File: config.mk
export PLATFORM = ihp-sg13g2
export DESIGN_NAME = lab2_result_tx
export DESIGN_NICKNAME = d
export VERILOG_FILES = /design/src/rtl/lab2_tx_pkg.sv /design/src/rtl/nibble_to_ascii.sv /design/src/rtl/lab2_result_tx.sv
export SDC_FILE = /design/constraint.sdc
export NUM_CORES = 1
export LEC_CHECK = 0
export BUFFER_PORTS_ARGS = -buffer_cell sg13g2_buf_2
export CAP_MARGIN = 15
export CORE_MARGIN = 24
export CORE_UTILIZATION = 60
export CTS_CLUSTER_DIAMETER = 30
export DETAILED_ROUTE_END_ITERATION = 8
export HOLD_SLACK_MARGIN = 0.06
export PLACE_DENSITY_LB_ADDON = 0.12
export SETUP_SLACK_MARGIN = 0.5
export SLEW_MARGIN = 30
export SYNTH_ARGS = -nofsm -noshare
export SYNTH_HDL_FRONTEND = slang
export SYNTH_SLANG_ARGS = --single-unit
File: constraint.sdc
create_clock -name i_clk_in -period 3.5 [get_ports i_clk_in]
set_clock_uncertainty 0.2 [all_clocks]
set_input_delay 0.175 -clock i_clk_in [delete_from_list [all_inputs] [get_ports i_clk_in]]
set_output_delay 0.175 -clock i_clk_in [all_outputs]
set_load 0.01 [all_outputs]
File: src/rtl/lab2_tx_pkg.sv
// Shared types and constants for the Lab2 result transmitter.
package lab2_tx_pkg;

  localparam int unsigned SUM_W   = 4;
  localparam int unsigned BYTE_W  = 8;
  localparam int unsigned STATE_W = 3;

  localparam logic [STATE_W-1:0] S_IDLE   = 3'd0;
  localparam logic [STATE_W-1:0] S_PREFIX = 3'd1;
  localparam logic [STATE_W-1:0] S_CARRY  = 3'd2;
  localparam logic [STATE_W-1:0] S_SUM    = 3'd3;
  localparam logic [STATE_W-1:0] S_CR     = 3'd4;
  localparam logic [STATE_W-1:0] S_LF     = 3'd5;

  localparam logic [BYTE_W-1:0] ASCII_0  = 8'h30;
  localparam logic [BYTE_W-1:0] ASCII_A  = 8'h41;
  localparam logic [BYTE_W-1:0] ASCII_CR = 8'h0D;
  localparam logic [BYTE_W-1:0] ASCII_LF = 8'h0A;

  typedef struct packed {
    logic             sub;
    logic             cout;
    logic [SUM_W-1:0] sum;
  } result_t;

endpackage

File: src/rtl/nibble_to_ascii.sv
// Combinational 4-bit value to uppercase ASCII hex digit.
module nibble_to_ascii
  import lab2_tx_pkg::*;
(
  input  logic [SUM_W-1:0]  nibble,
  output logic [BYTE_W-1:0] ascii_c
);

  always_comb begin
    if (nibble < SUM_W'(10)) ascii_c = ASCII_0 + BYTE_W'(nibble);
    else                     ascii_c = ASCII_A + BYTE_W'(nibble - SUM_W'(10));
  end

endmodule

File: src/rtl/lab2_result_tx.sv
// Captures adder results on the i_rdy rising edge and streams each one
// to the UART TX as an ASCII line: prefix, [carry], hex sum, CR, [LF].
module lab2_result_tx
  import lab2_tx_pkg::*;
#(
  parameter logic [BYTE_W-1:0] PREFIX_CHAR = 8'h3D,
  parameter bit                SEND_LF     = 1'b1
) (
  input  logic              i_clk_in,
  input  logic              i_rst,
  input  logic              i_rdy,
  input  logic [SUM_W-1:0]  i_sum,
  input  logic              i_cout,
  input  logic              i_sub,
  output logic [BYTE_W-1:0] o_tx_data,
  output logic              o_tx_valid,
  input  logic              i_tx_ready,
  output logic              o_busy,
  output logic              o_overrun,
  output logic [7:0]        o_lines
);

  logic [STATE_W-1:0] state_q, state_n;
  result_t            act_q, act_n, pend_q, pend_n, cap_res;
  logic               pend_full_q, pend_full_n;
  logic               rdy_d, cap, take, accept;
  logic               overrun_n, valid_n, busy_n;
  logic [BYTE_W-1:0]  data_n, sum_char_c;
  logic [7:0]         lines_n;

  assign cap     = i_rdy & ~rdy_d;
  assign cap_res = '{sub: i_sub, cout: i_cout, sum: i_sum};
  assign accept  = o_tx_valid & i_tx_ready;

  // SUM is only ever entered mid-line, so the active register is already stable
  nibble_to_ascii u_hex (
    .nibble  (act_q.sum),
    .ascii_c (sum_char_c)
  );

  always_comb begin
    state_n     = state_q;
    act_n       = act_q;
    pend_n      = pend_q;
    pend_full_n = pend_full_q;
    overrun_n   = o_overrun;
    lines_n     = o_lines;
    take        = 1'b0;
    data_n      = o_tx_data;

    case (state_q)
      S_IDLE: begin
        if (pend_full_q) begin
          take    = 1'b1;
          act_n   = pend_q;
          state_n = S_PREFIX;
        end
      end
      S_PREFIX: if (accept) state_n = act_q.sub ? S_SUM : S_CARRY;
      S_CARRY:  if (accept) state_n = S_SUM;
      S_SUM:    if (accept) state_n = S_CR;
      S_CR: begin
        if (accept) begin
          if (SEND_LF) begin
            state_n = S_LF;
          end else begin
            state_n = S_IDLE;
            lines_n = o_lines + 8'd1;
          end
        end
      end
      S_LF: begin
        if (accept) begin
          state_n = S_IDLE;
          lines_n = o_lines + 8'd1;
        end
      end
      default: state_n = S_IDLE;
    endcase

    // A capture landing while the slot is being drained refills it cleanly
    if (cap) begin
      if (!pend_full_q || take) begin
        pend_n      = cap_res;
        pend_full_n = 1'b1;
      end else begin
        overrun_n = 1'b1;
      end
    end else if (take) begin
      pend_full_n = 1'b0;
    end

    case (state_n)
      S_PREFIX: data_n = PREFIX_CHAR;
      S_CARRY:  data_n = ASCII_0 + BYTE_W'(act_q.cout);
      S_SUM:    data_n = sum_char_c;
      S_CR:     data_n = ASCII_CR;
      S_LF:     data_n = ASCII_LF;
      default:  data_n = o_tx_data;
    endcase

    valid_n = (state_n != S_IDLE);
    busy_n  = valid_n | pend_full_n;
  end

  always_ff @(posedge i_clk_in or posedge i_rst) begin
    if (i_rst) begin
      state_q     <= S_IDLE;
      act_q       <= '0;
      pend_q      <= '0;
      pend_full_q <= 1'b0;
      rdy_d       <= 1'b0;
      o_tx_valid  <= 1'b0;
      o_tx_data   <= '0;
      o_busy      <= 1'b0;
      o_overrun   <= 1'b0;
      o_lines     <= '0;
    end else begin
      state_q     <= state_n;
      act_q       <= act_n;
      pend_q      <= pend_n;
      pend_full_q <= pend_full_n;
      rdy_d       <= i_rdy;
      o_tx_valid  <= valid_n;
      o_tx_data   <= data_n;
      o_busy      <= busy_n;
      o_overrun   <= overrun_n;
      o_lines     <= lines_n;
    end
  end

endmodule
Word level (Yosys, flattened, before mapping)
Index checks and enable logic that the tools add are counted.
{"block": "totals", "inputBits": 10, "regBits": 36}
{"block": "op_classes", "n_bitwise": 5, "add_sub_neg": 5, "magnitude_cmp": 1, "muxes": 15, "reduce_logical": 9, "n_eq_ne": 10}
{"op": "one-hot mux 8 bit (5 select lines)", "n": 1}
{"op": "2-to-1 mux 3 bit", "n": 6}
{"op": "one-hot mux 3 bit (6 select lines)", "n": 1}
{"op": "== test 3 x 2 -> 1 bit, second input constant", "n": 4}
{"op": "== test 3 bit, second input constant", "n": 4}
{"op": "adder 7 x 8 -> 8 bit, first input constant", "n": 1}
{"op": "adder 8 x 1 -> 8 bit, second input constant", "n": 1}
{"op": "2-to-1 mux 8 bit", "n": 1}
{"op": "AND reduction 2 bit", "n": 4}
{"op": "adder 6 x 1 -> 7 bit, first input constant", "n": 1}
{"op": "adder 6 x 4 -> 7 bit, first input constant", "n": 1}
{"op": "== test 3 x 1 -> 1 bit, second input constant", "n": 2}
{"op": "2-to-1 mux 1 bit", "n": 6}
{"op": "nonzero test 5 bit", "n": 1}
{"op": "subtractor 4 x 4 -> 5 bit, second input constant", "n": 1}
{"op": "less-than comparator 4 bit, second input constant", "n": 1}
{"op": "zero test 3 bit", "n": 1}
{"op": "nonzero test 3 bit", "n": 1}
{"op": "AND 1 bit", "n": 2}
{"op": "NOT 1 bit", "n": 2}
{"op": "zero test 1 bit", "n": 1}
{"op": "logical OR 1 bit", "n": 1}
{"op": "OR 1 bit", "n": 1}

Depth between registers and ports, before layout
Gate-level depths: netlist (run 1).
{"block": "logic_depth", "word_depth": 6, "depth_mapped": 6, "mapped_depth_nobuf": 5}

By module
Synthesis (run 1) repeated with hierarchy kept, for this count alone.
{"block": "unflattened", "cells_unflattened": 159, "hier_area_um2": 3029.9}
{"module": "lab2_result_tx", "n_inst": 1, "cells_per_inst": 146, "seq_area_each_um2": 1763.6, "area_per_inst_um2": 2908.3}
{"module": "nibble_to_ascii", "n_inst": 1, "cells_per_inst": 13, "seq_area_each_um2": 0.0, "area_per_inst_um2": 121.6}

Least setup slack after synthesis (run 1)
Ideal clock, no wire load.
{"block": "synth_timing", "path_type": "reg-to-reg", "startpoint": "reg o_tx_valid", "endpoint": "reg o_lines[7]", "period_less_slack_ns": 1.295, "path_buffers": 1, "slack_ns": 2.205, "setup_ns": 0.123, "stages_incl_launch_ff": 7, "t_arrival_ns": 0.972, "t_required_ns": 3.177, "path_cell_list": "dfrbpq_1 and3_1 buf_8 and4_2 and4_1 nand2_2 xnor2_1"}
{"block": "synth_via", "elab_chain_len": 2}
{"item": "start, declared", "line": "lab2_result_tx.sv:16", "source": "output logic o_tx_valid,"}
{"item": "start signal, assigned", "line": "lab2_result_tx.sv:124", "source": "o_tx_valid <= valid_n;"}
{"item": "AND 1 bit", "line": "lab2_result_tx.sv:33", "source": "assign accept = o_tx_valid & i_tx_ready;"}
{"item": "AND reduction 2 bit (no line)"}
{"item": "end signal, assigned", "line": "lab2_result_tx.sv:128", "source": "o_lines <= lines_n;"}
{"item": "end, declared", "line": "lab2_result_tx.sv:20", "source": "output logic [7:0] o_lines"}
No other way between the ends.
A chain may end at the register's enable or synchronous reset.

Worst setup path in the final report (run 1)
{"block": "layout_timing", "startpoint": "reg state_q[0]", "endpoint": "reg o_busy"}
{"block": "layout_via", "elab_cells_between_ends": 20, "classes_between": "eq/ne: 5; mux: 11; bitwise: 1; reduce/logical: 3"}
{"item": "start, declared", "line": "lab2_result_tx.sv:23", "source": "logic [STATE_W-1:0] state_q, state_n;"}
{"item": "start signal, assigned", "line": "lab2_result_tx.sv:119", "source": "state_q <= state_n;"}
{"item": "== test 3 bit (tied with other cells)", "line": "lab2_result_tx.sv:51", "source": "case (state_q)"}
{"item": "one-hot mux 3 bit (6 select lines) (*)", "line": "lab2_result_tx.sv:51"}
{"item": "nonzero test 3 bit (*)", "line": "lab2_result_tx.sv:102", "source": "valid_n = (state_n != S_IDLE);"}
{"item": "net valid_n", "line": "lab2_result_tx.sv:27", "source": "logic overrun_n, valid_n, busy_n;"}
{"item": "OR 1 bit (*)", "line": "lab2_result_tx.sv:103", "source": "busy_n = valid_n | pend_full_n;"}
{"item": "net busy_n", "line": "lab2_result_tx.sv:27"}
{"item": "end signal, assigned", "line": "lab2_result_tx.sv:126", "source": "o_busy <= busy_n;"}
{"item": "end, declared", "line": "lab2_result_tx.sv:18", "source": "output logic o_busy,"}
The timed path passes the listed nets; every way through them passes the cells marked *.

==> results of run 1 <==
## power groups by stage
stage          Combinational, mW  Sequential (mW)  Clock (mW)
3_5_place_dp               0.425            0.807           0
6_report                   0.434            0.798       0.190
3_3_place_gp               0.417            0.801           0
4_1_cts                    0.433            0.801       0.196
2_1_floorplan              0.325            0.792           0
5_1_grt                    0.483            0.816       0.215
## cell families (layout without fill, tap and decap cells)
logic type | count (synthesis) | count (layout) | synth area share (%)
XOR/XNOR | 11 | 11 | 5.34
multiplexers | 17 | 17 | 10.3
other | 1 | 1 | 0.243
buffers and inverters | 16 | 69 | 4.25
AND/OR/NAND/NOR | 44 | 44 | 13.5
flip-flops | 34 | 34 | 55.7
AO/OA/AOI/OAI | 32 | 32 | 10.6
## cell usage after synthesis (4+ instances only)
master	count
a21oi_1	12
a22oi_1	5
and2_1	5
xor2_1	5
nand3_1	4
nand2_1	7
mux2_1	17
o21ai_1	11
nor2_1	7
xnor2_1	6
inv_1	9
nor2b_1	6
dfrbpq_1	34
## placed cells by master, fill, tap and decap left out, drive strengths merged
master / n
xnor2: 6
dfrbpq: 34
buf: 47
nand2b: 3
mux2: 17
a22oi: 5
and3: 1
nand3: 4
or2: 1
nand3b: 1
and4: 2
dlygate4sd3: 7
nor2b: 7
nor4: 1
inv: 15
a21o: 2
tielo: 1
nor3: 3
nor2: 8
nand2: 8
a221oi: 2
xor2: 5
o21ai: 11
a21oi: 12
and2: 5
## layout make-up
cell class / instances / area, um2
flip-flops and latches: 34 / 1670
fillers: 204 / 1290
multi-input cells: 104 / 1190
repair buffers: 45 / 439
clock buffers: 9 / 131
inverters: 9 / 49.0
clock inverters: 6 / 32.7
tie cells: 1 / 7.26
## worst reg2reg max path, stage delays in order, from the launching register on
cell and delay, ns:
dfrbpq_1 0.20, buf_1 0.15, nor3_1 0.19, nor2_1 0.06
a21oi_1 0.21, inv_1 0.15, or2_1 0.14
## path summary, 6_finish.rpt
path / endpoint / slack [ns]
min in group asynchronous: o_overrun / 0.20
max in group asynchronous: o_tx_data[3] / 2.60
worst min register to register: o_lines[7] / 0.08
worst max register to register: o_busy / 2.09
worst min-delay path: o_lines[7] / 0.08
worst max-delay path: o_busy / 2.09
## flip-flops by register name, summed over array words and instances, names as in the netlist
register,count
o_lines,8
act_q,6
o_tx_data,6
pend_q,6
state_q,3
o_busy,1
o_overrun,1
o_tx_valid,1
pend_full_q,1
rdy_d,1
## metrics by stage
stage               std cells  setup WS (ns)
floorplan                 155           2.20
global placement          186           2.19
detailed placement        186           2.15
CTS                       208           2.09
global route              208           1.92
finish                    208           2.09
## per-layer routing
layer	up-vias	GRT usage [%]
Metal2	565	14.0
Metal5	-	0
Metal4	0	0.269
Metal3	40	7.91
Metal1	660	-
## repair_timing
item	CTS	global route
hold endpoints to repair	9	0
hold buffers	7	0
endpoints found under the setup margin	0	0
==> qor.yml, run 1 <==
logic_synthesis:
  synth_area_leaders: "dfrbpq_1 56%, mux2_1 10%, a21oi_1 3.6%, o21ai_1 3.3%, xnor2_1 2.9%"
  netlist_area_um2: 2990
  yosysTopAreaCell: "dfrbpq_1"
  ys_warn_count: 1
  synth_top_area_share_pct: 55.7
  synthCells: 155
  synth_cell_types: 31
  yosysSeqAreaShare_pct: 55.7
  synth-seq-cells: 34
  avgSynthCellArea_um2: 19.3
  synthesis.nets: 165
  synth_flop_cell: "dfrbpq_1"
sta:
  hold_viol: 0
  hold_ws_ns: 0.0811
  post-route-period-util_pct: 40.2
  fanout_violations: 0
  slew_violations: 0
  rsz0062_at_grt: "no"
  fin_tns_setup_ns: 0
  period_needed_ns: 1.41
  relSlewSlack_pct: 90.6
  fmax_mhz: 710
  worst_pin_slew_ns: 0.236
  finalSetupViolCount: 0
placement:
  place_congestion: 0.503
  dp.final_hpwl_mm: 3.82
  portBuffers: 27
  place_area_um2: 3240
power_and_ir_drop:
  combPwrFrac_pct: 30.5
  clock_power_share_pct: 13.3
  p_switching_mw: 0.380
  p_sw_share_pct: 26.7
  p_seq_share_pct: 56.1
  p_total_mw: 1.42
  p_leak_nw: 107
  power.density_nw_per_um2: 405
  p_int_mw: 1.04
  ir_drop_uv: 2330
floorplanning:
  rows: 18
  start_util_pct: 62.2
  coreArea_um2: 4800
  die_h_um: 119
  tap_cells: 0
  die_w_um: 119
  ios: 29
  die-area_um2: 14100
global_route:
  grt_usage_pct: 5.35
  antenna_found_initial: 0
  gr-total-overflow: 0
  grt_pass1_vias: 1285
  grt_max_degree: 9
  grt_pass1_wl_mm: 8.25
routing:
  metal3_length_mm: 2.13
  first_pass_iters: 4
  metal2Wirelength_mm: 2.75
  topRoutingLayerUsed: "Metal4"
  wl_per_cell_um: 24.5
  viasPerCell: 6.08
  wl_metal4_um: 207
  ant_nets: 0
  drt_drc_violations_left: 0
  wl_mm: 5.09
  routed-via-count: 1265
  drt_iter0_markers: 131
finish:
  area_growth_pct: 17.5
  nets: 214
  fin_util_pct: 73.2
  n_antenna_cell: 0
  final_area_um2: 3510
  drive_gt1_share_pct: 19.2
worst_hold_path:
  hold_class: "flip-flop to flip-flop"
  hp-start: "o_lines[7]"
  whs_path_depth: 1
status:
  status: "complete, no violations"
worst_setup_path:
  critical-path-top-delay-family: "simple AND/OR/NAND/NOR gates"
  cpPeakStageDelay_ns: 0.21
  r2r_start: "state_q[0]"
  endpoint_kind: "flip-flop"
  path_buf_inv: 2
  worst-path-max-fanout: 8
  start_kind: "flip-flop"
  crit_type: "flip-flop to flip-flop"
  crit_slowest_cell: "a21oi_1"
  arrival_ns: 1.31
  cp_cell_sequence: "buf_1 -> nor3_1 -> nor2_1 -> a21oi_1 -> inv_1 -> or2_1"
  rr_worst_depth: 6
  crit_start: "state_q[0]"
  cp.required_ns: 3.40
  path_depth: 6
cts:
  cts.path.max_buffers: 2
  clkTransAtPathRegs_ns: 0.04
  cts_sinks: 34
  numCtsBuffers: 9
  cts.repair.resized: 0
  cts_setup_buffers: 0
  cts_max_level: 3
  cts_root_buf: "buf_4"
  insertion_delay_ns: 0.21
  cts_tree: "done"
flow_run:
  maxCapViolations: 0
Power figures use the tool's default switching activity.
==> run 2: changes to the inputs <==
- ABC_AREA: not set -> 1
- CORE_UTILIZATION: 60 -> 50
- clock period: 3.5 -> 1.17 ns (I/O delays scaled with it)
==> run 2 against run 1 <==
Net effect: the run now ends with hold timing, setup timing unresolved; critical path depth grew 4; via count grew 12%; critical path type unchanged; die area grew 8.7%; global-route usage is essentially flat; non-clock buffer count grew 47; final cell count grew 31%; highest routed layer unchanged; final area grew 21%; sequential power grew to 3.1 times the previous value.
==> qor.yml, run 2 <==
finish:
  nets: 279
  n_antenna_cell: 0
  drive_gt1_share_pct: 43.2
  top_register: "o_lines"
  mostFrequentLayoutCell: "buf_1"
  final_cell_mix: "48 x buf_1, 25 x nand2_2, 23 x buf_2"
  largest_reg_flops: 8
  final_area_um2: 4260
  area_growth_pct: 48.9
sta:
  post-route-period-util_pct: 111
  finalSetupViolCount: 27
  slew_violations: 0
  hold_ws_ns: -0.173
  hold_viol: 7
  finalWorstSetupSlack_ns: -0.133
  rsz0062_at_grt: "yes"
  fmax_mhz: 768
  fanout_violations: 0
  worst_pin_slew_ns: 0.239
  fin_tns_setup_ns: -2.02
  relSlewSlack_pct: 90.5
  period_needed_ns: 1.30
routing:
  routed-via-count: 1415
  ant_nets: 0
  drt_drc_violations_left: 0
  wl_per_cell_um: 22.0
  drt_iter0_markers: 67
  wl_mm: 5.99
  viasPerCell: 5.18
  first_pass_iters: 4
global_route:
  grt_pass1_vias: 1463
  antenna_found_initial: 0
  gr-total-overflow: 0
  grt_max_degree: 9
  grt_pass1_wl_mm: 9.14
  grt_usage_pct: 5.34
floorplanning:
  die-area_um2: 15300
  tap_cells: 0
  rows: 19
  die_w_um: 124
  coreArea_um2: 5410
  start_util_pct: 52.9
  ios: 29
  die_h_um: 124
logic_synthesis:
  synth-seq-cells: 34
  synthCells: 169
  ys_warn_count: 1
  yosysSeqAreaShare_pct: 58.2
  synthXorXnorAreaFrac_pct: 4.06
  avgSynthCellArea_um2: 16.9
  synth_cell_types: 23
  synth_flop_cell: "dfrbpq_1"
  yosys.area_share.simple_pct: 22.6
  yosysTopAreaCell: "dfrbpq_1"
  synthMuxAreaShare_pct: 3.17
  synth_comb_area_leader: "simple AND/OR/NAND/NOR gates"
  yosys.cell_count.top_type: "dfrbpq_1"
  synth_compound_area_share_pct: 5.39
  synthesis.nets: 179
  netlist_area_um2: 2860
  synth.top_cells.by_count: "34 x dfrbpq_1, 24 x nand2_1, 20 x inv_1, 13 x nor2_1, 10 x nand3_1"
  synth_top_area_share_pct: 58.2
  synth_area_leaders: "dfrbpq_1 58%, nand2_1 6.1%, inv_1 3.8%, nor2_1 3.3%, mux2_1 3.2%"
worst_setup_path:
  arrival_ns: 1.21
  cp.required_ns: 1.08
  cp_cell_sequence: "inv_4 -> buf_2 -> nor2_2 -> nand3_1 -> nor2b_2 -> buf_1 -> buf_1 -> nor3_1 -> nor2b_1 -> nand2_2"
  cpPeakStageDelay_ns: 0.23
  worst-path-max-fanout: 5
  crit_slowest_cell: "dfrbpq_2"
  crit_type: "flip-flop to flip-flop"
  endpoint_kind: "flip-flop"
  start_kind: "flip-flop"
  path_common_cell: "buf_1"
cts:
  cts_tree: "done"
  cts_max_level: 3
  cts_root_buf: "buf_4"
  insertion_delay_ns: 0.22
  cts_sinks: 34
  numCtsBuffers: 9
  clkTransAtPathRegs_ns: 0.04
  cts.path.max_buffers: 2
power_and_ir_drop:
  combPwrFrac_pct: 41.0
  p_switching_mw: 1.45
  p_int_mw: 3.67
  power.density_nw_per_um2: 1200
  p_total_mw: 5.12
  p_sw_share_pct: 28.3
  ir_drop_uv: 7990
  clock_power_share_pct: 11.4
  p_leak_nw: 111
  p_seq_share_pct: 47.6
flow_run:
  maxCapViolations: 0
placement:
  place_ws_ns: -0.144
  portBuffers: 27
  place_area_um2: 3400
  place_congestion: 0.496
  dp.final_hpwl_mm: 3.94
status:
  status: "finished with violations"
  violations: "hold timing, setup timing"
worst_hold_path:
  hold_class: "input port to flip-flop"
-- run 2: timing repair --
item	CTS	global route
pin swaps	10	7
hold buffers	1	1
setup buffers	18	11
gates resized for setup	45	24
cloned	0	0
hold endpoints to repair	20	16
setup endpoints to repair	51	51
-- run 2: layout make-up --
cell class | instances | area [um2]
sequential | 34 | 1690
fill | 227 | 1150
multi-input combinational | 105 | 1140
timing repair buffer | 92 | 1080
inverter | 26 | 178
clock buffer | 9 | 131
clock inverter | 6 | 32.7
tie | 1 | 7.26
-- run 2: final timing paths --
kind / from / endpoint / slack, ns / depth (start not counted)
max reg2reg: state_q[1] / o_tx_data[1] / -0.13 / 10
min in group asynchronous: i_rst / state_q[1] / -0.14 / 2
max in group asynchronous: i_rst / o_lines[7] / 0.61 / 3
min reg2reg: pend_q[0] / act_q[0] / 0.09 / 2
min: i_sum[2] / pend_q[2] / -0.17 / 2
max: state_q[1] / o_tx_data[1] / -0.13 / 10
-- run 2: stage by stage --
| stage | std cells | utilization (%) |
|---|---|---|
| 4_1_cts | 261 | 73.8 |
| 6_report | 273 | 78.7 |
| 3_3_place_gp | 227 | 62.8 |
| 2_1_floorplan | 169 | - |
| 3_5_place_dp | 227 | 62.8 |
| 5_1_grt | 273 | 78.7 |
-- run 2: cell families (layout without fill, tap and decap cells) --
group           Yosys count  in the layout
other cells               1              1
mux                       5              5
buf+inv                  29            133
simple gates             75             75
compound gates           17             17
xor+xnor                  8              8
flops                    34             34
-- run 2: worst max-delay path, delay by kind of cell, from the launching register on --
| family | cells | cell delay (ns) |
|---|---|---|
| buffers and inverters | 4 | 0.26 |
| DFF | 1 | 0.23 |
| and+or+nand+nor | 6 | 0.50 |
-- run 2: power groups by stage --
stage / Sequential [mW] / Clock (mW) / Combinational (mW)
finish: 2.44 / 0.585 / 2.10
detailed placement: 2.42 / 0 / 1.35
global route: 2.48 / 0.654 / 2.28
floorplan: 2.41 / 0 / 0.821
global placement: 2.40 / 0 / 1.31
CTS: 2.42 / 0.592 / 1.75
-- run 2: routing by layer --
layer	share of wire (%)	up-vias	wire [um]	GRT usage (%)
Metal3	39	22	2350	7.71
Metal2	59	629	3520	14.5
Metal5	0	-	0	0
Metal1	-	764	-	-
Metal4	2.0	0	120	0
